This design was run with modified .lib files in place of the original ASAP7 PDK's. Gate delays, capacitances and power were changed (see the excerpt below), so these are not the results of the original ASAP7. The PDK's .lef, .gds and wire RC files are unchanged.

`src/rtl/snn_pkg.sv`:
```
// Shared SNN definitions: arbiter FSM encoding and default learning/counter sizes.
package snn_pkg;

   typedef enum logic [1:0] {
      ST_IDLE  = 2'd0,
      ST_ISSUE = 2'd1,
      ST_LEARN = 2'd2
   } snn_state_t;

   localparam int SNN_LEARN_CYC = 3;
   localparam int SNN_CNT_W     = 2;

   function automatic int width_of(input int n);
      return (n > 1) ? $clog2(n) : 1;
   endfunction

endpackage

```
`src/rtl/snn_spike_arbiter_if.sv`:
```
// Spike event handshake towards the shared synapse unit: valid/ready plus source index.
interface snn_spike_arbiter_if #(
   parameter int SRC_W = 2
) ();
   logic             ev_valid;
   logic             ev_ready;
   logic [SRC_W-1:0] ev_src;

   modport master (output ev_valid, output ev_src, input ev_ready);
   modport slave  (input ev_valid, input ev_src, output ev_ready);
endinterface

```
`src/rtl/snn_spike_arbiter_rr_pick.sv`:
```
// Rotate-priority find-first: first set req bit scanning ptr+1, ptr+2, ... (mod N_SRC).
// Purely combinational, no latency, no backpressure.
module rr_pick #(
   parameter int N_SRC = 4,
   parameter int SRC_W = 2
) (
   input  logic [N_SRC-1:0] req,
   input  logic [SRC_W-1:0] ptr,
   output logic             any,
   output logic [SRC_W-1:0] idx
);

   logic [SRC_W-1:0] cand;

   // Walk from the farthest candidate back to the nearest so the nearest hit wins.
   always_comb begin
      any  = |req;
      idx  = '0;
      cand = '0;
      for (int k = N_SRC; k >= 1; k--) begin
         cand = SRC_W'((int'(ptr) + k) % N_SRC);
         if (req[cand]) idx = cand;
      end
   end

endmodule

```
`src/rtl/snn_spike_arbiter.sv`:
```
// Round-robin arbiter of buffered presynaptic spikes onto one STDP datapath; spike->ev_valid in 2 cycles.
// Event held until ev_ready; issue pauses for the post-spike learning window while counters keep accumulating.
module snn_spike_arbiter
   import snn_pkg::*;
#(
   parameter int N_SRC     = 4,
   parameter int CNT_W     = SNN_CNT_W,
   parameter int LEARN_CYC = SNN_LEARN_CYC,
   parameter int SRC_W     = $clog2(N_SRC)
) (
   input  logic                clk,
   input  logic                rst_n,
   input  logic                ena,
   input  logic [N_SRC-1:0]    spike_in,
   input  logic                post_spike,
   input  logic [N_SRC-1:0]    drop_clr,
   snn_spike_arbiter_if.master ev,
   output logic                learn_busy,
   output logic                pend_any,
   output logic [N_SRC-1:0]    drop_flags
);

   localparam int              LW       = width_of(LEARN_CYC);
   localparam logic [CNT_W-1:0] CNT_MAX = '1;
   localparam logic [LW-1:0]   LRN_LOAD = LW'(LEARN_CYC - 1);

   logic [CNT_W-1:0] cnt     [N_SRC];
   logic [CNT_W-1:0] cnt_nxt [N_SRC];
   logic [N_SRC-1:0] nz;
   logic [N_SRC-1:0] dec;
   logic [N_SRC-1:0] drop_set;
   logic             pend_nxt;
   logic             hs;

   snn_state_t       state, state_nxt;
   logic [SRC_W-1:0] rr_ptr, rr_ptr_nxt;
   logic [SRC_W-1:0] src_nxt, pick_idx;
   logic             pick_any;
   logic             valid_nxt;
   logic             learn_req, learn_req_nxt;
   logic [LW-1:0]    learn_cnt, learn_cnt_nxt;

   assign hs = ev.ev_valid & ev.ev_ready;

   always_comb begin
      drop_set = '0;
      nz       = '0;
      dec      = '0;
      pend_nxt = 1'b0;
      for (int i = 0; i < N_SRC; i++) begin
         cnt_nxt[i] = cnt[i];
         nz[i]      = (cnt[i] != '0);
         dec[i]     = hs && (ev.ev_src == SRC_W'(i));
         if (spike_in[i] && !dec[i]) begin
            if (cnt[i] == CNT_MAX) drop_set[i] = 1'b1;
            else                   cnt_nxt[i]  = cnt[i] + CNT_W'(1);
         end else if (!spike_in[i] && dec[i]) begin
            cnt_nxt[i] = cnt[i] - CNT_W'(1);
         end
         pend_nxt = pend_nxt | (cnt_nxt[i] != '0);
      end
   end

   rr_pick #(
      .N_SRC (N_SRC),
      .SRC_W (SRC_W)
   ) u_rr_pick (
      .req (nz),
      .ptr (rr_ptr),
      .any (pick_any),
      .idx (pick_idx)
   );

   always_comb begin
      state_nxt     = state;
      valid_nxt     = ev.ev_valid;
      src_nxt       = ev.ev_src;
      rr_ptr_nxt    = rr_ptr;
      learn_req_nxt = learn_req;
      learn_cnt_nxt = learn_cnt;
      case (state)
         ST_IDLE: begin
            if (post_spike || learn_req) begin
               state_nxt     = ST_LEARN;
               learn_cnt_nxt = LRN_LOAD;
               learn_req_nxt = 1'b0;
            end else if (ena && pick_any) begin
               state_nxt = ST_ISSUE;
               valid_nxt = 1'b1;
               src_nxt   = pick_idx;
            end
         end
         ST_ISSUE: begin
            if (hs) begin
               valid_nxt  = 1'b0;
               rr_ptr_nxt = ev.ev_src;
               if (learn_req || post_spike) begin
                  state_nxt     = ST_LEARN;
                  learn_cnt_nxt = LRN_LOAD;
                  learn_req_nxt = 1'b0;
               end else begin
                  state_nxt = ST_IDLE;
               end
            end else if (post_spike) begin
               // Defer learning until the in-flight event has been accepted.
               learn_req_nxt = 1'b1;
            end
         end
         ST_LEARN: begin
            valid_nxt = 1'b0;
            if (post_spike)              learn_cnt_nxt = LRN_LOAD;
            else if (learn_cnt == '0)    state_nxt     = ST_IDLE;
            else                         learn_cnt_nxt = learn_cnt - LW'(1);
         end
         default: begin
            state_nxt = ST_IDLE;
            valid_nxt = 1'b0;
         end
      endcase
   end

   always_ff @(posedge clk) begin
      if (!rst_n) begin
         state       <= ST_IDLE;
         ev.ev_valid <= 1'b0;
         ev.ev_src   <= '0;
         rr_ptr      <= SRC_W'(N_SRC - 1);
         learn_req   <= 1'b0;
         learn_cnt   <= '0;
         learn_busy  <= 1'b0;
         pend_any    <= 1'b0;
         drop_flags  <= '0;
         for (int i = 0; i < N_SRC; i++) cnt[i] <= '0;
      end else begin
         state       <= state_nxt;
         ev.ev_valid <= valid_nxt;
         ev.ev_src   <= src_nxt;
         rr_ptr      <= rr_ptr_nxt;
         learn_req   <= learn_req_nxt;
         learn_cnt   <= learn_cnt_nxt;
         learn_busy  <= (state_nxt == ST_LEARN);
         pend_any    <= pend_nxt;
         drop_flags  <= (drop_flags & ~drop_clr) | drop_set;
         for (int i = 0; i < N_SRC; i++) cnt[i] <= cnt_nxt[i];
      end
   end

endmodule

```
`src/flat_wrapper.sv`:
```
// flat-port wrapper written by rule: the top's interface ports become plain ports
module snn_spike_arbiter_flat import snn_pkg::*;
#(
   parameter int N_SRC     = 4,
   parameter int CNT_W     = SNN_CNT_W,
   parameter int LEARN_CYC = SNN_LEARN_CYC,
   parameter int SRC_W     = $clog2(N_SRC)
)
  (clk, rst_n, ena, spike_in, post_spike, drop_clr, learn_busy, pend_any, drop_flags, ev_ev_valid, ev_ev_src, ev_ev_ready);
  snn_spike_arbiter_if #(.SRC_W(SRC_W)) ev_i ();
  input  logic clk;
  input  logic rst_n;
  input  logic ena;
  input  logic [N_SRC-1:0] spike_in;
  input  logic post_spike;
  input  logic [N_SRC-1:0] drop_clr;
  output logic learn_busy;
  output logic pend_any;
  output logic [N_SRC-1:0] drop_flags;
  output wire logic [$bits(ev_i.ev_valid)-1:0] ev_ev_valid;
  output wire logic [$bits(ev_i.ev_src)-1:0] ev_ev_src;
  input wire logic [$bits(ev_i.ev_ready)-1:0] ev_ev_ready;
  assign ev_ev_valid = ev_i.ev_valid;
  assign ev_ev_src = ev_i.ev_src;
  assign ev_i.ev_ready = ev_ev_ready;
  snn_spike_arbiter #(.N_SRC(N_SRC), .CNT_W(CNT_W), .LEARN_CYC(LEARN_CYC), .SRC_W(SRC_W)) u_core (.clk(clk), .rst_n(rst_n), .ena(ena), .spike_in(spike_in), .post_spike(post_spike), .drop_clr(drop_clr), .ev(ev_i), .learn_busy(learn_busy), .pend_any(pend_any), .drop_flags(drop_flags));
endmodule
```
`config.mk`:
```
export PLATFORM = asap7
export DESIGN_NAME = snn_spike_arbiter_flat
export DESIGN_NICKNAME = d
export VERILOG_FILES = /design/src/rtl/snn_pkg.sv /design/src/rtl/snn_spike_arbiter_if.sv /design/src/rtl/snn_spike_arbiter_rr_pick.sv /design/src/rtl/snn_spike_arbiter.sv /design/src/flat_wrapper.sv
export SDC_FILE = /design/constraint.sdc
export NUM_CORES = 1
export LEC_CHECK = 0
export ABC_AREA = 1
export BC_NLDM_LIB_FILES = /design/modified/asap7sc7p5t_AO_RVT_FF_nldm_211120.lib /design/modified/asap7sc7p5t_INVBUF_RVT_FF_nldm_220122.lib /design/modified/asap7sc7p5t_OA_RVT_FF_nldm_211120.lib /design/modified/asap7sc7p5t_SIMPLE_RVT_FF_nldm_211120.lib /design/modified/asap7sc7p5t_SEQ_RVT_FF_nldm_220123.lib
export BUFFER_PORTS_ARGS = -buffer_cell BUFx2_ASAP7_75t_R
export CAP_MARGIN = 20
export CORE_MARGIN = 1.2
export CORE_UTILIZATION = 55
export CORNER = BC
export CTS_CLUSTER_SIZE = 12
export DETAILED_ROUTE_END_ITERATION = 6
export GPL_ROUTABILITY_DRIVEN = 0
export PLACE_DENSITY = 0.74
export SYNTH_ARGS = -nofsm -noshare
export SYNTH_HDL_FRONTEND = slang
export SYNTH_SLANG_ARGS = --single-unit
```
`constraint.sdc`:
```
# times in ps, capacitances in fF
create_clock -name clk -period 293 [get_ports clk]
set_input_delay 73.25 -clock clk [delete_from_list [all_inputs] [get_ports clk]]
set_output_delay 73.25 -clock clk [all_outputs]
set_load 10 [all_outputs]
```
`asap7_excerpts/config.mk`:
```
# From asap7/config.mk (excerpt)
# The design's config.mk overrides what is set with ?=.
export DONT_USE_CELLS          = *x1p*_ASAP7* *xp*_ASAP7*
export DONT_USE_CELLS          += SDF* ICG*
export IO_PLACER_H             ?= M4
export IO_PLACER_V             ?= M5
export PLACE_DENSITY ?= 0.60
export MIN_ROUTING_LAYER       ?= M2
export MIN_CLK_ROUTING_LAYER   ?= M4
export MAX_ROUTING_LAYER       ?= M7
```
`asap7_excerpts/tech.lef`:
```
# From asap7/lef/asap7_tech_1x_201209.lef (excerpt)
LAYER M1
  TYPE ROUTING ;
  DIRECTION VERTICAL ;
  PITCH 0.036 ;
  WIDTH 0.018 ;
END M1
LAYER M2
  TYPE ROUTING ;
  DIRECTION HORIZONTAL ;
  WIDTH 0.018 ;
  PITCH 0.045 0.036 ;
END M2
LAYER M3
  TYPE ROUTING ;
  DIRECTION VERTICAL ;
  PITCH 0.036 ;
  WIDTH 0.018 ;
END M3
LAYER M4
  TYPE ROUTING ;
  DIRECTION HORIZONTAL ;
  PITCH 0.048 ;
  WIDTH 0.024 ;
END M4
LAYER M5
  TYPE ROUTING ;
  DIRECTION VERTICAL ;
  PITCH 0.048 ;
  WIDTH 0.024 ;
END M5
LAYER M6
  TYPE ROUTING ;
  DIRECTION HORIZONTAL ;
  PITCH 0.064 ;
  WIDTH 0.032 ;
END M6
LAYER M7
  TYPE ROUTING ;
  DIRECTION VERTICAL ;
  PITCH 0.064 ;
  WIDTH 0.032 ;
  TYPE ROUTING ;
  DIRECTION VERTICAL ;
END M7
# From asap7/lef/asap7sc7p5t_28_R_1x_220121a.lef (excerpt)
SITE asap7sc7p5t
  CLASS CORE ;
  SIZE 0.054 BY 0.270 ;
END asap7sc7p5t
```
`asap7_excerpts/setRC.tcl`:
```
# From asap7/setRC.tcl (excerpt)
# kohm/um and fF/um, for estimates until the routed wires are extracted.
set_layer_rc -layer M2 -resistance 4.62311E-02 -capacitance 1.84542E-01
set_layer_rc -layer M3 -resistance 3.63251E-02 -capacitance 1.53955E-01
set_layer_rc -layer M4 -resistance 2.03083E-02 -capacitance 1.89434E-01
set_layer_rc -layer M5 -resistance 1.93005E-02 -capacitance 1.71593E-01
set_layer_rc -layer M6 -resistance 1.18619E-02 -capacitance 1.76146E-01
set_layer_rc -layer M7 -resistance 1.25311E-02 -capacitance 1.47030E-01
set_wire_rc -signal -resistance 3.23151E-02 -capacitance 1.73323E-01
set_wire_rc -clock -resistance 5.13971E-02 -capacitance 1.44549E-01
```
`asap7_excerpts/modified/cells.lib`:
```
/* modified .lib (not the original values) */
/* Excerpt of the modified library that the flow read. It holds, for a selection of cell families,
   the type with the most instances after synthesis (run 1). Some cells of the worst setup path
   after synthesis (run 1) are included. Some of that path's arcs have their delay table, with only
   the index points near the path's slews and loads. Where several tables fit an arc's edges, the
   slowest sets its delay; tables that set no delay on this path are left out. Further tables are
   examples, with their first few index points only. All files have the units and conditions of the
   first. Other cells, attributes and tables are omitted. */
/* /design/modified/asap7sc7p5t_AO_RVT_FF_nldm_211120.lib (modified) */
library (asap7sc7p5t_AO_RVT_FF_nldm_211120) {
  delay_model : table_lookup;
  capacitive_load_unit (1,ff);
  leakage_power_unit : "1pW";
  time_unit : "1ps";
  voltage_unit : "1V";
  nom_voltage : 0.77;
  lu_table_template (delay_template_7x7_x1) {
    variable_1 : input_net_transition;
    variable_2 : total_output_net_capacitance;
  }
  cell (AO21x1_ASAP7_75t_R) {
    area : 0.08748;
    leakage_power () {
      value : 63.9718;
    }
    pin (Y) {
      direction : output;
      function : "(A1 * A2) + (B)";
      max_capacitance : 46.08;
      timing () {
        related_pin : "B";
        timing_sense : positive_unate;
        timing_type : combinational;
        when : "(!A1 * A2)";
        cell_fall (delay_template_7x7_x1) {
          index_1 ("80, 160");
          index_2 ("0.72, 1.44, 2.88");
          values ( \
            "32.0018, 34.9303, 39.8242", \
            "41.2005, 44.406, 49.5133" \
          );
        }
      }
    }
    pin (A1) {
      direction : input;
      capacitance : 0.620008;
    }
    pin (A2) {
      direction : input;
      capacitance : 0.634173;
    }
    pin (B) {
      direction : input;
      capacitance : 0.634463;
    }
  }
}
/* /design/modified/asap7sc7p5t_INVBUF_RVT_FF_nldm_220122.lib (modified) */
library (asap7sc7p5t_INVBUF_RVT_FF_nldm_211120) {
  lu_table_template (delay_template_7x7_x1) {
    variable_1 : input_net_transition;
    variable_2 : total_output_net_capacitance;
  }
  cell (BUFx2_ASAP7_75t_R) {
    area : 0.0729;
    leakage_power () {
      value : 60.885;
    }
    pin (Y) {
      direction : output;
      function : "A";
      max_capacitance : 92.16;
      timing () {
        related_pin : "A";
        timing_sense : positive_unate;
        timing_type : combinational;
        cell_rise (delay_template_7x7_x1) {
          index_1 ("5, 10");
          index_2 ("1.44, 2.88");
          values ( \
            "12.063, 14.2371", \
            "13.5125, 15.681" \
          );
        }
      }
    }
    pin (A) {
      direction : input;
      capacitance : 0.530879;
    }
  }
  cell (INVx1_ASAP7_75t_R) {
    area : 0.04374;
    leakage_power () {
      value : 36.204;
    }
    pin (Y) {
      direction : output;
      function : "!A";
      max_capacitance : 46.08;
      timing () {
        related_pin : "A";
        timing_sense : negative_unate;
        timing_type : combinational;
        cell_fall (delay_template_7x7_x1) {
          index_1 ("20, 40");
          index_2 ("5.76, 11.52");
          values ( \
            "33.5737, 54.4079", \
            "43.0548, 64.6329" \
          );
        }
      }
    }
    pin (A) {
      direction : input;
      capacitance : 0.567484;
    }
  }
}
/* /design/modified/asap7sc7p5t_OA_RVT_FF_nldm_211120.lib (modified) */
library (asap7sc7p5t_OA_RVT_FF_nldm_211120) {
  lu_table_template (delay_template_7x7_x1) {
    variable_1 : input_net_transition;
    variable_2 : total_output_net_capacitance;
  }
  power_lut_template (power_template_7x7_x1) {
    variable_1 : input_transition_time;
    variable_2 : total_output_net_capacitance;
  }
  cell (OA211x2_ASAP7_75t_R) {
    area : 0.11664;
    pin (Y) {
      direction : output;
      function : "(A1 * B * C) + (A2 * B * C)";
      max_capacitance : 92.16;
      timing () {
        related_pin : "B";
        timing_sense : positive_unate;
        timing_type : combinational;
        when : "(A1 * !A2 * C)";
        cell_rise (delay_template_7x7_x1) {
          index_1 ("10, 20");
          index_2 ("1.44, 2.88");
          values ( \
            "21.2147, 24.1163", \
            "23.3712, 26.2732" \
          );
        }
      }
    }
    pin (A1) {
      direction : input;
      capacitance : 0.470814;
    }
    pin (A2) {
      direction : input;
      capacitance : 0.496265;
    }
    pin (B) {
      direction : input;
      capacitance : 0.380205;
    }
    pin (C) {
      direction : input;
      capacitance : 0.389117;
    }
  }
  cell (OA21x2_ASAP7_75t_R) {
    area : 0.10206;
    pin (Y) {
      direction : output;
      function : "(A1 * B) + (A2 * B)";
      max_capacitance : 92.16;
      timing () {
        related_pin : "A1";
        timing_sense : positive_unate;
        timing_type : combinational;
        cell_fall (delay_template_7x7_x1) {
          index_1 ("10, 20");
          index_2 ("1.44, 2.88, 5.76, 11.52");
          values ( \
            "18.2362, 20.7415, 24.9032, 32.2218", \
            "20.4572, 22.9548, 27.0861, 34.3433" \
          );
        }
      }
    }
    pin (A1) {
      direction : input;
      capacitance : 0.537971;
    }
    pin (A2) {
      direction : input;
      capacitance : 0.564186;
    }
    pin (B) {
      direction : input;
      capacitance : 0.553599;
    }
  }
  cell (OAI21x1_ASAP7_75t_R) {
    area : 0.11664;
    leakage_power () {
      value : 68.6809;
    }
    pin (Y) {
      direction : output;
      function : "(!A1 * !A2) + (!B)";
      max_capacitance : 46.08;
      timing () {
        related_pin : "A2";
        timing_sense : negative_unate;
        timing_type : combinational;
        cell_rise (delay_template_7x7_x1) {
          index_1 ("5, 10, 20, 40");
          index_2 ("0.72, 1.44, 2.88");
          values ( \
            "7.69871, 9.5954, 13.326", \
            "8.88491, 10.8085, 14.5557", \
            "10.7285, 12.9258, 16.9769", \
            "13.4023, 16.0855, 20.7792" \
          );
        }
      }
      internal_power () {
        related_pin : "B";
        when : "(!A1 * A2)";
        rise_power (power_template_7x7_x1) {
          index_1 ("5, 10");
          index_2 ("0.72, 1.44");
          values ( \
            "0.349698, 0.35646", \
            "0.341597, 0.345677" \
          );
        }
      }
    }
    pin (A1) {
      direction : input;
      capacitance : 1.07811;
    }
    pin (A2) {
      direction : input;
      capacitance : 0.93866;
    }
    pin (B) {
      direction : input;
      capacitance : 1.19963;
    }
  }
}
/* /design/modified/asap7sc7p5t_SIMPLE_RVT_FF_nldm_211120.lib (modified) */
library (asap7sc7p5t_SIMPLE_RVT_FF_nldm_250407) {
  lu_table_template (delay_template_7x7) {
    variable_1 : input_net_transition;
    variable_2 : total_output_net_capacitance;
  }
  power_lut_template (power_template_7x7) {
    variable_1 : input_transition_time;
    variable_2 : total_output_net_capacitance;
  }
  cell (AND2x2_ASAP7_75t_R) {
    area : 0.08748;
    cell_leakage_power : 53.0059;
    leakage_power () {
      value : 53.0059;
    }
    pin (Y) {
      direction : output;
      function : "(A * B)";
      max_capacitance : 92.16;
      timing () {
        related_pin : "A";
        timing_sense : positive_unate;
        timing_type : combinational;
        cell_rise (delay_template_7x7) {
          index_1 ("5, 10");
          index_2 ("1.44, 2.88, 5.76");
          values ( \
            "20.8169, 24.3814, 30.5301", \
            "22.2064, 25.7675, 31.9081" \
          );
        }
      }
    }
    pin (A) {
      direction : input;
      capacitance : 0.616424;
    }
    pin (B) {
      direction : input;
      capacitance : 0.628942;
    }
  }
  cell (NAND2x1_ASAP7_75t_R) {
    area : 0.08748;
    cell_leakage_power : 41.623;
    leakage_power () {
      value : 41.623;
    }
    pin (Y) {
      direction : output;
      function : "(!A) + (!B)";
      max_capacitance : 46.08;
      timing () {
        related_pin : "A";
        timing_sense : negative_unate;
        timing_type : combinational;
        cell_rise (delay_template_7x7) {
          index_1 ("5, 10");
          index_2 ("0.72, 1.44");
          values ( \
            "7.67739, 9.65963", \
            "9.30004, 11.2941" \
          );
        }
      }
      internal_power () {
        related_pin : "B";
        rise_power (power_template_7x7) {
          index_1 ("5, 10, 20");
          index_2 ("0.72, 1.44");
          values ( \
            "0.139856, 0.152907", \
            "0.127557, 0.13888", \
            "0.123209, 0.129983" \
          );
        }
      }
    }
    pin (A) {
      direction : input;
      capacitance : 1.18688;
    }
    pin (B) {
      direction : input;
      capacitance : 1.1886;
    }
  }
  cell (NOR2x1_ASAP7_75t_R) {
    area : 0.08748;
    cell_leakage_power : 23.3952;
    leakage_power () {
      value : 23.3952;
    }
    pin (Y) {
      direction : output;
      function : "(!A * !B)";
      max_capacitance : 46.08;
      timing () {
        related_pin : "A";
        timing_sense : negative_unate;
        timing_type : combinational;
        cell_rise (delay_template_7x7) {
          index_1 ("5, 10, 20");
          index_2 ("0.72, 1.44, 2.88");
          values ( \
            "9.40427, 12.0226, 17.1436", \
            "11.0935, 13.7954, 18.942", \
            "13.2697, 16.4911, 22.2099" \
          );
        }
      }
    }
    pin (A) {
      direction : input;
      capacitance : 1.02407;
    }
    pin (B) {
      direction : input;
      capacitance : 1.03794;
    }
  }
  cell (OR4x1_ASAP7_75t_R) {
    area : 0.10206;
    cell_leakage_power : 40.2912;
    leakage_power () {
      value : 40.2912;
    }
    pin (Y) {
      direction : output;
      function : "(A) + (B) + (C) + (D)";
      max_capacitance : 46.08;
      timing () {
        related_pin : "A";
        timing_sense : positive_unate;
        timing_type : combinational;
        cell_rise (delay_template_7x7) {
          index_1 ("5, 10, 20");
          index_2 ("0.72, 1.44, 2.88");
          values ( \
            "9.46495, 11.4192, 15.0843", \
            "10.8173, 12.7739, 16.4497", \
            "12.6815, 14.6772, 18.3842" \
          );
        }
      }
    }
    pin (A) {
      direction : input;
      capacitance : 0.505836;
    }
    pin (B) {
      direction : input;
      capacitance : 0.472507;
    }
    pin (C) {
      direction : input;
      capacitance : 0.471497;
    }
    pin (D) {
      direction : input;
      capacitance : 0.485441;
    }
  }
  cell (XOR2x2_ASAP7_75t_R) {
    area : 0.16038;
    cell_leakage_power : 149.834;
    leakage_power () {
      value : 149.834;
    }
    pin (Y) {
      direction : output;
      function : "(A * !B) + (!A * B)";
      max_capacitance : 92.16;
      timing () {
        related_pin : "A";
        timing_sense : non_unate;
        timing_type : combinational;
        cell_rise (delay_template_7x7) {
          index_1 ("5, 10, 20");
          index_2 ("1.44, 2.88");
          values ( \
            "38.727, 43.0612", \
            "41.187, 45.5281", \
            "45.4653, 49.81" \
          );
        }
      }
    }
    pin (A) {
      direction : input;
      capacitance : 1.10537;
    }
    pin (B) {
      direction : input;
      capacitance : 1.20073;
    }
  }
}
/* /design/modified/asap7sc7p5t_SEQ_RVT_FF_nldm_220123.lib (modified) */
library (asap7sc7p5t_SEQ_RVT_FF_nldm_220123) {
  lu_table_template (delay_template_7x7) {
    variable_1 : input_net_transition;
    variable_2 : total_output_net_capacitance;
  }
  power_lut_template (passive_power_template_7x1) {
    variable_1 : input_transition_time;
  }
  cell (DFFHQNx1_ASAP7_75t_R) {
    area : 0.2916;
    leakage_power () {
      value : 103.982;
    }
    pin (QN) {
      direction : output;
      function : "IQN";
      max_capacitance : 46.08;
      timing () {
        related_pin : "CLK";
        timing_sense : non_unate;
        timing_type : rising_edge;
        cell_rise (delay_template_7x7) {
          index_1 ("5, 10, 20");
          index_2 ("1.44, 2.88, 5.76");
          values ( \
            "45.2452, 51.8901, 63.0124", \
            "47.1155, 53.7681, 64.9153", \
            "50.2945, 56.9383, 68.0623" \
          );
        }
      }
    }
    pin (CLK) {
      direction : input;
      capacitance : 0.50113;
      internal_power () {
        when : "(!D * !QN)";
        fall_power (passive_power_template_7x1) {
          index_1 ("5, 10");
          values ( \
            "0.70804, 0.702325" \
          );
        }
      }
    }
    pin (D) {
      direction : input;
      capacitance : 0.596496;
    }
    ff (IQN,IQNN) {
      clocked_on : "CLK";
      next_state : "!D";
    }
  }
}
```
# results with the modified .lib
### Word-level counts from Yosys, hierarchy flattened

Memories as Yosys holds them, arrays and structs flattened.
Cells that the tools add are included.

* order comparisons: 4
* equality and inequality tests: 15
* reductions and logical operators: 41
* shift operators: 0
* add/subtract/negate cells: 13
* mux-type cells: 58
* $mul: 0
* bitwise logic cells: 12
* divide/modulo/power cells: 0

Operators by type and width (number)
* $mux 2: 30
* $mux 1: 20
* $reduce_bool 2->1: 9
* $eq 2x2->1 const B: 8
* $logic_and 1x1->1: 13
* $add 2x1->2 const B: 6
* $lt 2x3->1 const B: 4
* $pmux 2 s3: 2
* $sub 2x1->2 const B: 5
* $reduce_and 3->1: 3
* $bmux 1 s2: 4
* $logic_not 1->1: 8
* $or 1x1->1: 7
* $logic_not 2->1: 3
* $add 2x2->2 const B: 2
* $and 4x4->4: 1
* $eq 2x1->1 const B: 2
* $ne 2x1->1 const B: 2
* $not 4->4: 1
* $or 4x4->4: 1
* $pmux 1 s2: 2
* $reduce_and 2->1: 2
* $reduce_or 4->1: 1
* $ne 3x2->1 const B: 1
* 6 further kinds: 6

* logic and storage cells: 153
* bits in read-only memories: 0
* bits in latches: 0
* memories kept: 1
* bits in writable memories: 8
* bits of input ports: 13
* register bits after elaboration: 16

Memory list
* u_core.cnt: words 4, bits a word 2, rd ports 4, clocked after memory_dff 0, write ports 4, line snn_spike_arbiter.sv:27 `logic [CNT_W-1:0] cnt [N_SRC];`

### Depth between registers and ports, before layout

Gate-level depths: netlist (run 1).

* depth in word-level cells: 9
* gate-level depth with buffers: 10
* gate-level depth less buffers: 9

### Cells and area by module

Synthesis (run 1) repeated with hierarchy kept, for this count alone.

* cell total of the unflattened synthesis: 238
* area total of the unflattened synthesis: 26.711 sq um

Modules (own cells, without submodules)
* snn_spike_arbiter: area an instance 21.987 sq um, cells an instance 192, instances 1
* rr_pick: area an instance 4.724 sq um, cells an instance 46, instances 1

### Worst setup path before layout (run 1)

No wires, ideal clock.

* path type: register to register
* start point: register u_core.state[1]
* end point: register u_core.learn_cnt[0]
* setup time: 18.1 ps
* path slack: 59.3 ps
* clock period less this slack: 233.7 ps
* required time: 274.9 ps
* cell stages (with the launch flop): 7
* arrival time: 215.5 ps
* path through: DFFHQNx1 -> INVx1 -> AO21x1 -> OA21x2 -> OAI21x1 -> OA211x2 -> BUFx2

* longest elaborated chain between the ends: 3
* elaborated cells on any way between the ends: 8
* those cells by class: 4 x eq/ne; 1 x mux; 3 x reduce/logical

Ends and longest elaborated chain
* from (decl): line snn_spike_arbiter.sv:35 `snn_state_t state, state_nxt;`
* from (signal assigned): line snn_spike_arbiter.sv:135 `state <= state_nxt;`
* $eq 2x2->1 (tied with other cells): line snn_spike_arbiter.sv:81 `case (state)`
* $ne 3x3->1 (no source line) (tied with other cells)
* $reduce_and 3->1 (no source line)
* to (signal assigned): line snn_spike_arbiter.sv:140 `learn_cnt <= learn_cnt_nxt;`
* to (decl): line snn_spike_arbiter.sv:41 `logic [LW-1:0] learn_cnt, learn_cnt_nxt;`

Parallel ways exist; a longest one is shown, timed or not.
A chain may end at the register's enable or synchronous reset.

### Worst setup path in the final report (run 1)

* start point: register, netlist name u_core.ev.ev_src[1]
* end point: output ev_ev_src[1]

RTL lines
* to (decl): line flat_wrapper.sv:21 `output wire logic [$bits(ev_i.ev_src)-1:0] ev_ev_src;`

No word-level cell between the ends.

### The excerpt's cells in the synthesized netlist (run 1)

Cells by type
* INVx1: number 32, total area 1.400 sq um
* NAND2x1: number 30, total area 2.624 sq um
* OAI21x1: number 29, total area 3.383 sq um
* NOR2x1: number 26, total area 2.274 sq um
* DFFHQNx1: number 23, total area 6.707 sq um
* OA21x2: number 9, total area 0.919 sq um
* AND2x2: number 8, total area 0.700 sq um
* AO21x1: number 8, total area 0.700 sq um
* OR4x1: number 4, total area 0.408 sq um
* BUFx2: number 4, total area 0.292 sq um
* XOR2x2: number 3, total area 0.481 sq um
* OA211x2: number 1, total area 0.117 sq um
* types not in the excerpt (19): number 38, total area 4.680 sq um
* total: number 215, total area 24.684 sq um

### Cell delays on the worst setup path before layout (run 1)

No wires, ideal clock.

* path type: register to register
* clock arrival at the launching flip-flop: 0.0 ps

Arcs
* DFFHQNx1: timing arc CLK->QN, edge in and out rise->rise, input slew 0.0 ps, load capacitance 4.08 fF, cell delay 54.6 ps, arrival at the output 54.6 ps
* INVx1: timing arc A->Y, edge in and out rise->fall, input slew 39.8 ps, load capacitance 11.14 fF, cell delay 63.1 ps, arrival at the output 117.7 ps
* AO21x1: timing arc B->Y, edge in and out fall->fall, input slew 93.5 ps, load capacitance 1.25 fF, cell delay 35.7 ps, arrival at the output 153.5 ps
* OA21x2: timing arc A1->Y, edge in and out fall->fall, input slew 13.9 ps, load capacitance 3.04 fF, cell delay 21.8 ps, arrival at the output 175.3 ps
* OAI21x1: timing arc A2->Y, edge in and out fall->rise, input slew 12.3 ps, load capacitance 0.38 fF, cell delay 8.4 ps, arrival at the output 183.7 ps
* OA211x2: timing arc B->Y, edge in and out rise->rise, input slew 14.3 ps, load capacitance 0.53 fF, cell delay 20.3 ps, arrival at the output 204.0 ps
* BUFx2: timing arc A->Y, edge in and out rise->rise, input slew 7.7 ps, load capacitance 0.60 fF, cell delay 11.6 ps, arrival at the output 215.5 ps

* arrival time: 215.5 ps
* required time: 274.9 ps
* path slack: 59.3 ps

# results with the modified .lib
==> impl_metrics.csv, run 1 <==
group,metric,value,unit
outcome,status,"finished, final reports clean",
timing,maxSlewViolCount,0,
final_layout,area_growth,10.3,%
place,hpwlAfterDp,329,um
global_route,grt_pass1_wl,676,um
clock_tree,clock_sinks,23,
job,drv_cap,0,
timing,finalSetupTns,0,ps
pwr,p_sw,0.118,mW
global_route,track_usage,0.0638,
timing,post-route-period-util,0.843,
floorplanning,die_h,9.10,um
logic_synthesis,synth_cells,215,
floorplanning,core_area,43.0,um^2
logic_synthesis,yosysTopAreaCellShare,0.272,
route,first_pass_iters,2,
timing,hold_viol_final,0,
route,routed_wl,391,um
final_layout,layout-drive-gt1-share,0.269,
logic_synthesis,ys_ff_latch,23,
timing,rsz0062_at_grt,"no",
pwr,power_density,10500,nW/um^2
place,dp_slack,49.7,ps
worst_setup_path,critical_path_class,"reg2out",
logic_synthesis,netlist_area,24.7,um^2
route,vias_per_cell,6.04,
logic_synthesis,yosysWarningCount,1,
clock_tree,cts_max_level,1,
global_route,grt_overflow,0,
place,portBuffers,21,
logic_synthesis,netlist_top_cells_area,"DFFHQNx1 27%, OAI21x1 14%, NAND2x1 11%",
timing,worstMarginPinSlew,85.9,ps
pwr,power_frac_clock,0.161,
floorplanning,pin_count,22,
pwr,p_seq_frac,0.492,
worst_setup_path,crit_slowest_cell,"DFFHQNx1",
final_layout,multi_input_area,15.2,um^2
place,placed_cells,278,
clock_tree,cts_tree,"done",
worst_setup_path,cp.arrival,174,ps
route,drc,0,
floorplanning,initial_utilization,0.574,
global_route,grt_pass1_vias,1622,
clock_tree,cts_resized,0,
worst_setup_path,critPathCaptureType,"output port",
clock_tree,cts_setup_buffers,0,
route,drt_iter0_drc,17,
logic_synthesis,yosys.cell_types.count,31,
clock_tree,clk_latency,34,ps
clock_tree,clockRootBuffer,"BUFx2",
pwr,p_leak,11.3,nW
final_layout,seq_area,6.71,um^2
pwr,pwr-share-comb,0.347,
final_layout,n_fill_cell,253,
timing,max_freq,4050,MHz
route,wire_per_inst,1.39,um
floorplanning,die_area,82.8,um^2
clock_tree,cts_hold_buffers,0,
worst_setup_path,cp_max_fo,6,
route,postRouteAntennaNets,0,
worst_setup_path,critical_path.max_stage_delay,81,ps
pwr,ir_worst_vdd,0.00212,V
logic_synthesis,yosys.area.top_type,"DFFHQNx1",
timing,fin_crit,247,ps
clock_tree,path_clk_slew,26,ps
timing,fin_skew,3.37,ps
route,vias,1702,
final_layout,layout.cells.most_common_list,"32 x INVx1, 30 x NAND2x1, 29 x OAI21x1",
clock_tree,cts_buffer_depth,2,
clock_tree,numCtsBuffers,3,
logic_synthesis,seq_area_frac_synth,0.272,
logic_synthesis,syn_nets,228,
global_route,grt_max_degree,13,
worst_setup_path,cp.required,220,ps
hold_path,hold_class,"reg2reg",
worst_setup_path,crit_chain,"INVx5, BUFx2",
timing,timing.final.ws_setup,46.0,ps
timing,setup_violations,0,
floorplanning,fp-row-count,24,
floorplanning,dieWidth,9.10,um
final_layout,fin_cells,282,
pwr,total_power,0.287,mW
final_layout,diodes,0,
pwr,intPower,0.169,mW
timing,max-slew-margin-rel,0.732,
final_layout,fin_nets,248,
final_layout,layout_commonest_cell,"INVx1",
logic_synthesis,avgSynthCellArea,0.115,um^2
worst_setup_path,cp-start-kind,"flip-flop",
pwr,p_sw_frac,0.412,
[metrics by stage]
stage	hold slack [ps]	util	instance area, um^2
after floorplan	50.2	-	24.7
after detailed placement	52.1	0.626	26.9
after global routing	56.0	0.633	27.2
final	52.9	0.633	27.2
after global placement	51.8	0.626	26.9
after CTS	53.1	0.633	27.2
[synth_stat cells, drive strengths merged]
| library cell | count |
|---|---|
| AND3 | 5 |
| AO22 | 4 |
| DFFHQN | 23 |
| NOR2 | 28 |
| AOI21 | 6 |
| OR2 | 1 |
| AND2 | 8 |
| XNOR2 | 1 |
| BUF | 8 |
| OA21 | 9 |
| OR3 | 2 |
| OA211 | 1 |
| XOR2 | 4 |
| OR4 | 6 |
| OA31 | 1 |
| INV | 37 |
| AOI211 | 1 |
| NAND2 | 33 |
| OAI21 | 29 |
| AO21 | 8 |
[power groups by stage]
| stage | Combinational (mW) | Sequential [mW] | Clock, mW |
|---|---|---|---|
| 5_1_grt | 0.106 | 0.142 | 0.0495 |
| 3_3_place_gp | 0.0996 | 0.146 | 0 |
| 4_1_cts | 0.100 | 0.141 | 0.0466 |
| 3_5_place_dp | 0.0998 | 0.146 | 0 |
| 2_1_floorplan | 0.0922 | 0.141 | 0 |
| 6_report | 0.0995 | 0.141 | 0.0461 |
[cell families (layout without fill, tap and decap cells)]
logic type,Yosys count,in the layout,share of synthesized area
simple gates,83,83,0.311
compound gates,59,59,0.273
buf+inv,45,64,0.112
flops,23,23,0.272
xor+xnor,5,5,0.0331
[layout make-up]
| type | instances | area share |
|---|---|---|
| Inverter | 37 | 0.0701 |
| Multi-Input combinational cell | 147 | 0.559 |
| Timing Repair Buffer | 23 | 0.0626 |
| Sequential cell | 23 | 0.246 |
| Tap cell | 48 | 0.0514 |
| Clock buffer | 4 | 0.0107 |
[flip-flops by register name (all words and copies together) (netlist names)]
register            cells
u_core.drop_flags       4
u_core.learn_req        1
u_core.ev.ev_src        2
u_core.rr_ptr           2
u_core.ev.ev_valid      1
u_core.learn_cnt        2
u_core.pend_any         1
u_core.cnt              8
u_core.state            2
[metal layers]
metal  up-vias  GRT usage  wire length [um]
M6           0          0                 0
M3          90      0.125               182
M1         720          -                 -
M5           0     0.0165                12
M4          15     0.0209                36
M7           -          0                 0
M2         877      0.147               159
[worst max-delay path, delay by kind of cell, from the launching register on]
| family | cells | cell delay [ps] |
|---|---|---|
| buf+inv | 2 | 57 |
| flops | 1 | 81 |
[final timing paths]
path,from,to,slack [ps],cells after the start
min reg2reg,u_core.learn_cnt[1]$_SDFFE_PN0P_,u_core.learn_cnt[1]$_SDFFE_PN0P_,53,1
max,u_core.ev.ev_src[1]$_SDFFE_PN0P_,ev_ev_src[1],46,2
max reg2reg,u_core.ev.ev_src[1]$_SDFFE_PN0P_,u_core.pend_any$_SDFF_PN0_,54,9
min,u_core.learn_cnt[1]$_SDFFE_PN0P_,u_core.learn_cnt[1]$_SDFFE_PN0P_,53,1
No activity file was read; power rests on OpenSTA's default activity.
==> inputs of run 2 (changes only) <==
--- a/config.mk
+++ b/config.mk
@@ -5,12 +5,12 @@
 export SDC_FILE = /design/constraint.sdc
 export NUM_CORES = 1
 export LEC_CHECK = 0
-export ABC_AREA = 1
+export ABC_AREA = 0
 export BC_NLDM_LIB_FILES = /design/modified/asap7sc7p5t_AO_RVT_FF_nldm_211120.lib /design/modified/asap7sc7p5t_INVBUF_RVT_FF_nldm_220122.lib /design/modified/asap7sc7p5t_OA_RVT_FF_nldm_211120.lib /design/modified/asap7sc7p5t_SIMPLE_RVT_FF_nldm_211120.lib /design/modified/asap7sc7p5t_SEQ_RVT_FF_nldm_220123.lib
 export BUFFER_PORTS_ARGS = -buffer_cell BUFx2_ASAP7_75t_R
 export CAP_MARGIN = 20
 export CORE_MARGIN = 1.2
-export CORE_UTILIZATION = 55
+export CORE_UTILIZATION = 52
 export CORNER = BC
 export CTS_CLUSTER_SIZE = 12
 export DETAILED_ROUTE_END_ITERATION = 6
==> constraint.sdc (replaced) <==
# times in ps, capacitances in fF
create_clock -name clk -period 210 [get_ports clk]
set_input_delay 52.5 -clock clk [delete_from_list [all_inputs] [get_ports clk]]
set_output_delay 52.5 -clock clk [all_outputs]
set_load 10 [all_outputs]
# results with the modified .lib
==> run 2 against run 1 <==
Compared with the run above: clock skew about the same; largest cell class unchanged; largest power group unchanged; synthesized area down 13%; hold slack worse by 18 ps; non-clock buffer count up 22; die area down 5.9%; utilization up 0.76 points; sequential share of layout area up 2.0 points.
==> impl_metrics.csv, run 2 <==
group,metric,value,unit
place,place_area,24.9,um^2
route,routed_wl,380,um
final_layout,utilization,0.640,
timing,max_freq,4860,MHz
place,hpwlAfterDp,309,um
clock_tree,clk_latency,34,ps
timing,setup_violations,0,
worst_setup_path,critical_path_class,"reg2reg",
logic_synthesis,synthArstFlopShare,0,
pwr,p_leak,11.7,nW
final_layout,layout_commonest_cell,"INVx1",
final_layout,regMostFlops,"u_core.cnt",
global_route,grt_pass1_wl,627,um
hold_path,hold_class,"in2reg",
timing,max-slew-margin-rel,0.825,
clock_tree,cts_tree,"done",
outcome,status,"finished, final reports clean",
floorplanning,die_area,77.9,um^2
route,m4_length,29,um
place,portBuffers,21,
final_layout,largest_reg_flops,8,
clock_tree,cts_hold_buffers,0,
pwr,pwr-share-comb,0.339,
final_layout,area_growth,17.9,%
logic_synthesis,yosysWarningCount,1,
timing,fin_crit,206,ps
clock_tree,cts_buffer_depth,2,
logic_synthesis,syn_nets,197,
floorplanning,pin_count,22,
route,vias_per_cell,6.25,
final_layout,final_area,25.3,um^2
route,drt_iter0_drc,17,
floorplanning,die_h,8.83,um
logic_synthesis,synth_cells,184,
pwr,p_seq_frac,0.494,
clock_tree,numCtsBuffers,3,
worst_setup_path,cp_max_fo,4,
worst_setup_path,critPathCaptureType,"flip-flop",
route,m2_length,149,um
place,placed_cells,257,
logic_synthesis,yosys.cell_types.count,34,
logic_synthesis,seq_area_frac_synth,0.312,
floorplanning,initial_utilization,0.543,
floorplanning,fp-row-count,23,
logic_synthesis,ys.flop_type,"DFFHQNx1",
floorplanning,dieWidth,8.83,um
worst_setup_path,cp-start-kind,"flip-flop",
pwr,p_sw,0.144,mW
route,wl_m3,191,um
clock_tree,path_clk_slew,28,ps
route,wire_per_inst,1.44,um
clock_tree,cts_max_level,1,
floorplanning,core_area,39.6,um^2
final_layout,diodes,0,
final_layout,layout-drive-gt1-share,0.442,
global_route,grt_pass1_vias,1583,
final_layout,layout.cells.most_common_list,"26 x INVx1, 24 x BUFx3, 23 x BUFx2",
final_layout,largestRegisters,"u_core.cnt (8), u_core.drop_flags (4)",
logic_synthesis,yosysTopAreaCellShare,0.312,
logic_synthesis,netlist_area,21.5,um^2
global_route,grt_overflow,0,
final_layout,fin_cells,263,
timing,fin_skew,3.34,ps
logic_synthesis,synth_common_cells,"26 x INVx1, 23 x DFFHQNx1, 15 x OA21x2",
route,first_pass_iters,2,
global_route,grt_max_degree,24,
logic_synthesis,synth_most_common_cell,"INVx1",
final_layout,fin_nets,231,
logic_synthesis,yosys.area.top_type,"DFFHQNx1",
worst_setup_path,cp.required,236,ps
job,drv_cap,0,
worst_setup_path,cp.arrival,232,ps
route,vias,1645,
pwr,power_density,15300,nW/um^2
clock_tree,clock_sinks,23,
pwr,p_sw_frac,0.370,
pwr,power_frac_clock,0.166,
route,postRouteAntennaNets,0,
clock_tree,clockRootBuffer,"BUFx2",
timing,post-route-period-util,0.981,
timing,maxSlewViolCount,0,
logic_synthesis,ys_ff_latch,23,
pwr,intPower,0.245,mW
timing,rsz0062_at_grt,"yes",
global_route,track_usage,0.0611,
route,drc,0,
logic_synthesis,netlist_top_cells_area,"DFFHQNx1 31%, OA21x2 7.1%, AND3x1 5.3%",
timing,hold_viol_final,0,
logic_synthesis,avgSynthCellArea,0.117,um^2
pwr,ir_worst_vdd,0.00419,V
timing,worstMarginPinSlew,55.9,ps
[run 2: cell types whose count changed in the layout (fill, tap and decap cells not counted), sizes merged, moves of 3 or more]
| cell | delta |
|---|---|
| INV | -5 |
| OAI21 | -23 |
| OR3 | +5 |
| NOR2 | -18 |
| OA21 | +6 |
| AO22 | -4 |
| BUF | +21 |
| AND3 | +8 |
| NAND2 | -22 |
| AND4 | +4 |
| AOI21 | -3 |
| AND2 | +3 |
| OA211 | +5 |
[run 2: stage by stage]
stage / hold WS [ps] / setup TNS (ps) / worst slack (ps) / power (mW)
final: 35.0 / 0 / 4.04 / 0.389
after detailed placement: 57.3 / -11.9 / -4.89 / 0.328
after CTS: 34.8 / 0 / 2.38 / 0.387
after global routing: 35.0 / -1.00 / -0.804 / 0.400
after floorplan: 56.3 / -31.7 / -15.3 / 0.308
after global placement: 57.3 / -2.84 / -1.94 / 0.325
[run 2: final cells by class]
type	instances	area, um^2
Inverter	31	1.52
Fill cell	214	14.2
Clock inverter	1	0.0729
Multi-Input combinational cell	114	11.8
Tap cell	46	1.34
Clock buffer	3	0.219
Sequential cell	23	6.74
Timing Repair Buffer	45	3.70
[run 2: path summary, 6_finish.rpt]
path / start / cells after the start / slack [ps] / to
worst min register to register: u_core.drop_flags[1]$_SDFF_PN0_ / 2 / 59 / u_core.drop_flags[1]$_SDFF_PN0_
worst max-delay path: u_core.cnt[0][0]$_SDFF_PN0_ / 5 / 4 / u_core.ev.ev_src[0]$_SDFFE_PN0P_
worst max register to register: u_core.cnt[0][0]$_SDFF_PN0_ / 5 / 4 / u_core.ev.ev_src[0]$_SDFFE_PN0P_
worst min-delay path: drop_clr[3] / 3 / 35 / u_core.drop_flags[3]$_SDFF_PN0_
[run 2: what timing repair did]
item | CTS | global route
setup endpoints to repair | 0 | 3
gates resized for setup | 0 | 1
setup buffers | 0 | 2
[run 2: power groups by stage]
stage	Combinational (mW)	Sequential [mW]	Clock [mW]
finish	0.132	0.192	0.0646
global route	0.138	0.193	0.0691
CTS	0.130	0.193	0.0648
detailed placement	0.129	0.199	0
global placement	0.127	0.198	0
floorplan	0.113	0.195	0
[run 2: worst max-delay path: stages, from the launching register on]
cell	delay, ps
DFFHQNx1	59
AND4x2	46
AND5x1	44
OR4x2	17
OR5x1	13
OA211x2	19
[run 2: layer usage]
layer / part of all wire / vias up / GRT usage
M5: 0.026 / 0 / 0.0177
M1: - / 678 / -
M4: 0.076 / 12 / 0.0190
M7: 0 / - / 0
M2: 0.39 / 888 / 0.131
M3: 0.50 / 67 / 0.127
M6: 0 / 0 / 0
[run 2: cell families after synthesis]
kind of cell	count (synthesis)	synth area share
xor+xnor	4	0.0305
flops	23	0.312
compound gates	42	0.214
simple gates	68	0.303
buf+inv	47	0.141
==> inputs of run 3 (changes only) <==
==> constraint.sdc (replaced) <==
# times in ps, capacitances in fF
create_clock -name clk -period 180 [get_ports clk]
set_input_delay 45 -clock clk [delete_from_list [all_inputs] [get_ports clk]]
set_output_delay 45 -clock clk [all_outputs]
set_load 10 [all_outputs]
# results with the modified .lib
==> run 3 against run 2 <==
Compared with the run above: the run now ends with setup timing unresolved; utilization is 9.5 points higher; worst setup slack worse by 33 ps; total power rose by 27%; combinational power rose by 48%; clock-buffer cell count rose by 1; via count up 13%; sequential power grew 16%; register-to-register slack got worse by 33 ps; die area is the same; first-iteration DRC count grew 18%; sequential cell count stayed put; critical endpoint is now u_core.pend_any$_SDFF_PN0_.
==> impl_metrics.csv, run 3 (synthesis gave the netlist of run 2 again) <==
group,metric,value,unit
pwr,power_density,17000,nW/um^2
pwr,total_power,0.494,mW
hold_path,min_from,"drop_clr[3]",
worst_setup_path,critPathCaptureType,"flip-flop",
timing,max_freq,4780,MHz
hold_path,hold_end,"u_core.drop_flags[3]$_SDFF_PN0_",
hold_path,hold_depth,3,
floorplanning,core_area,39.6,um^2
floorplanning,die_area,77.9,um^2
worst_setup_path,cp_max_fo,5,
floorplanning,die_h,8.83,um
timing,worstMarginPinSlew,58.2,ps
clock_tree,clockRootBuffer,"BUFx2",
route,routed_wl,485,um
worst_setup_path,crit_slowest_cell,"DFFHQNx1",
route,drt_iter0_drc,20,
floorplanning,fp-row-count,23,
route,first_pass_iters,2,
floorplanning,dieWidth,8.83,um
route,drc,0,
worst_setup_path,critical_path_class,"reg2reg",
place,hpwlAfterDp,348,um
route,wl_m3,273,um
clock_tree,numCtsBuffers,3,
final_layout,layout.cells.most_common_list,"48 x BUFx3, 26 x INVx1, 21 x BUFx2, 21 x DFFHQNx1, 15 x OA21x2",
final_layout,largestRegisters,"u_core.cnt (8), u_core.drop_flags (4)",
floorplanning,pin_count,22,
outcome,status,"finished, violations left",
global_route,grt_max_degree,24,
clock_tree,cts_max_level,1,
worst_setup_path,cp.arrival,244,ps
worst_setup_path,rr_startpoint,"u_core.ev.ev_src[0]$_SDFFE_PN0P_",
final_layout,diodes,0,
timing,fin_skew,3.42,ps
clock_tree,clk_latency,34,ps
timing,holdWs,27.8,ps
final_layout,multi_input_area,12.0,um^2
clock_tree,cts_hold_buffers,0,
global_route,grt_pass1_vias,1757,
outcome,violations,"setup timing",
global_route,track_usage,0.0761,
global_route,grt_pass1_wl,768,um
route,m2_length,160,um
timing,rsz0062_at_grt,"yes",
worst_setup_path,reg2reg_slack,-29,ps
final_layout,regMostFlops,"u_core.cnt",
final_layout,largest_reg_flops,8,
timing,fin_crit,209,ps
worst_setup_path,cp-start-kind,"flip-flop",
worst_setup_path,reg2reg_depth,7,
pwr,p_leak,14.9,nW
worst_setup_path,critical_path.max_stage_delay,60,ps
clock_tree,path_clk_slew,28,ps
timing,maxSlewViolCount,0,
timing,timing.final.ws_setup,-29.2,ps
worst_setup_path,cp.required,215,ps
final_layout,layout_commonest_cell,"BUFx3",
route,vias_per_cell,6.35,
route,vias,1860,
timing,hold_viol_final,0,
job,drv_cap,0,
clock_tree,cts_tree,"done",
worst_setup_path,r2r-end,"u_core.pend_any$_SDFF_PN0_",
floorplanning,initial_utilization,0.543,
final_layout,area_growth,35.4,%
place,dp_slack,-27.5,ps
hold_path,hold_class,"in2reg",
route,m4_length,35,um
final_layout,seq_area,6.74,um^2
place,portBuffers,21,
timing,setup_violations,22,
worst_setup_path,crit_chain,"INVx4, AND4x2, BUFx6f, OR3x1, OA211x2, OR5x1, OA21x2",
route,postRouteAntennaNets,0,
final_layout,n_fill_cell,209,
timing,finalSetupTns,-264,ps
clock_tree,cts_buffer_depth,2,
route,wire_per_inst,1.66,um
final_layout,fin_nets,261,
timing,max-slew-margin-rel,0.818,
global_route,grt_overflow,0,
timing,post-route-period-util,1.16,
pwr,ir_worst_vdd,0.00538,V
final_layout,layout-drive-gt1-share,0.526,
final_layout,utilization,0.735,
clock_tree,clock_sinks,23,
## run 3: cell count changes in the layout (fill, tap and decap cells not counted), sizes merged
cell	change
BUF	+31
INV	-1
## run 3: critical path, delay by kind of cell (launching register included)
family	cells	cell delay, ps
AO/OA/AOI/OAI	2	45
flip-flops	1	60
AND/OR/NAND/NOR	3	73
buffers and inverters	2	29
## run 3: where the power goes
group / leakage (nW) / switching, mW / internal [mW]
sequential: 2.57 / 0.0140 / 0.208
combinational: 12.2 / 0.109 / 0.0867
clock: 0.122 / 0.0598 / 0.0168
## run 3: cell type report
cell class	instances	share of cell area
clock buffer	4	0.0100
inverter	31	0.0551
multi-input combinational	114	0.412
sequential	23	0.231
tap	46	0.0461
timing repair buffer	75	0.245
## run 3: per-layer routing
metal  part of all wire  global-route usage  up-vias
M7                    0                   0        -
M6                    0                   0        0
M5                0.033              0.0254        0
M4                0.072              0.0159       17
M3                 0.56               0.176      113
M2                 0.33               0.147      991
M1                    -                   -      739
## run 3: stage by stage
| stage | instances | area (um^2) |
|---|---|---|
| after floorplan | 184 | 21.8 |
| after global placement | 275 | 26.6 |
| after detailed placement | 275 | 26.6 |
| after CTS | 286 | 28.4 |
| after global routing | 293 | 29.1 |
| final | 293 | 29.1 |
## run 3: how the worst max path moves through the flow
stage                                           startpoint                    endpoint  slack [ps]
after CTS                 u_core.ev.ev_src[0]$_SDFFE_PN0P_  u_core.pend_any$_SDFF_PN0_         -23
final                     u_core.ev.ev_src[0]$_SDFFE_PN0P_  u_core.pend_any$_SDFF_PN0_         -29
after global placement    u_core.ev.ev_src[0]$_SDFFE_PN0P_  u_core.pend_any$_SDFF_PN0_         -29
after global routing      u_core.ev.ev_src[0]$_SDFFE_PN0P_  u_core.pend_any$_SDFF_PN0_         -32
after floorplan           u_core.ev.ev_src[0]$_SDFFE_PN0P_  u_core.pend_any$_SDFF_PN0_         -45
after detailed placement  u_core.ev.ev_src[0]$_SDFFE_PN0P_  u_core.pend_any$_SDFF_PN0_         -28
## run 3: timing repair
| action | 4_1_cts | 5_1_grt |
|---|---|---|
| pin swaps | 16 | 16 |
| setup endpoints to repair | 18 | 23 |
| setup buffers | 8 | 8 |
| resized for setup | 21 | 3 |
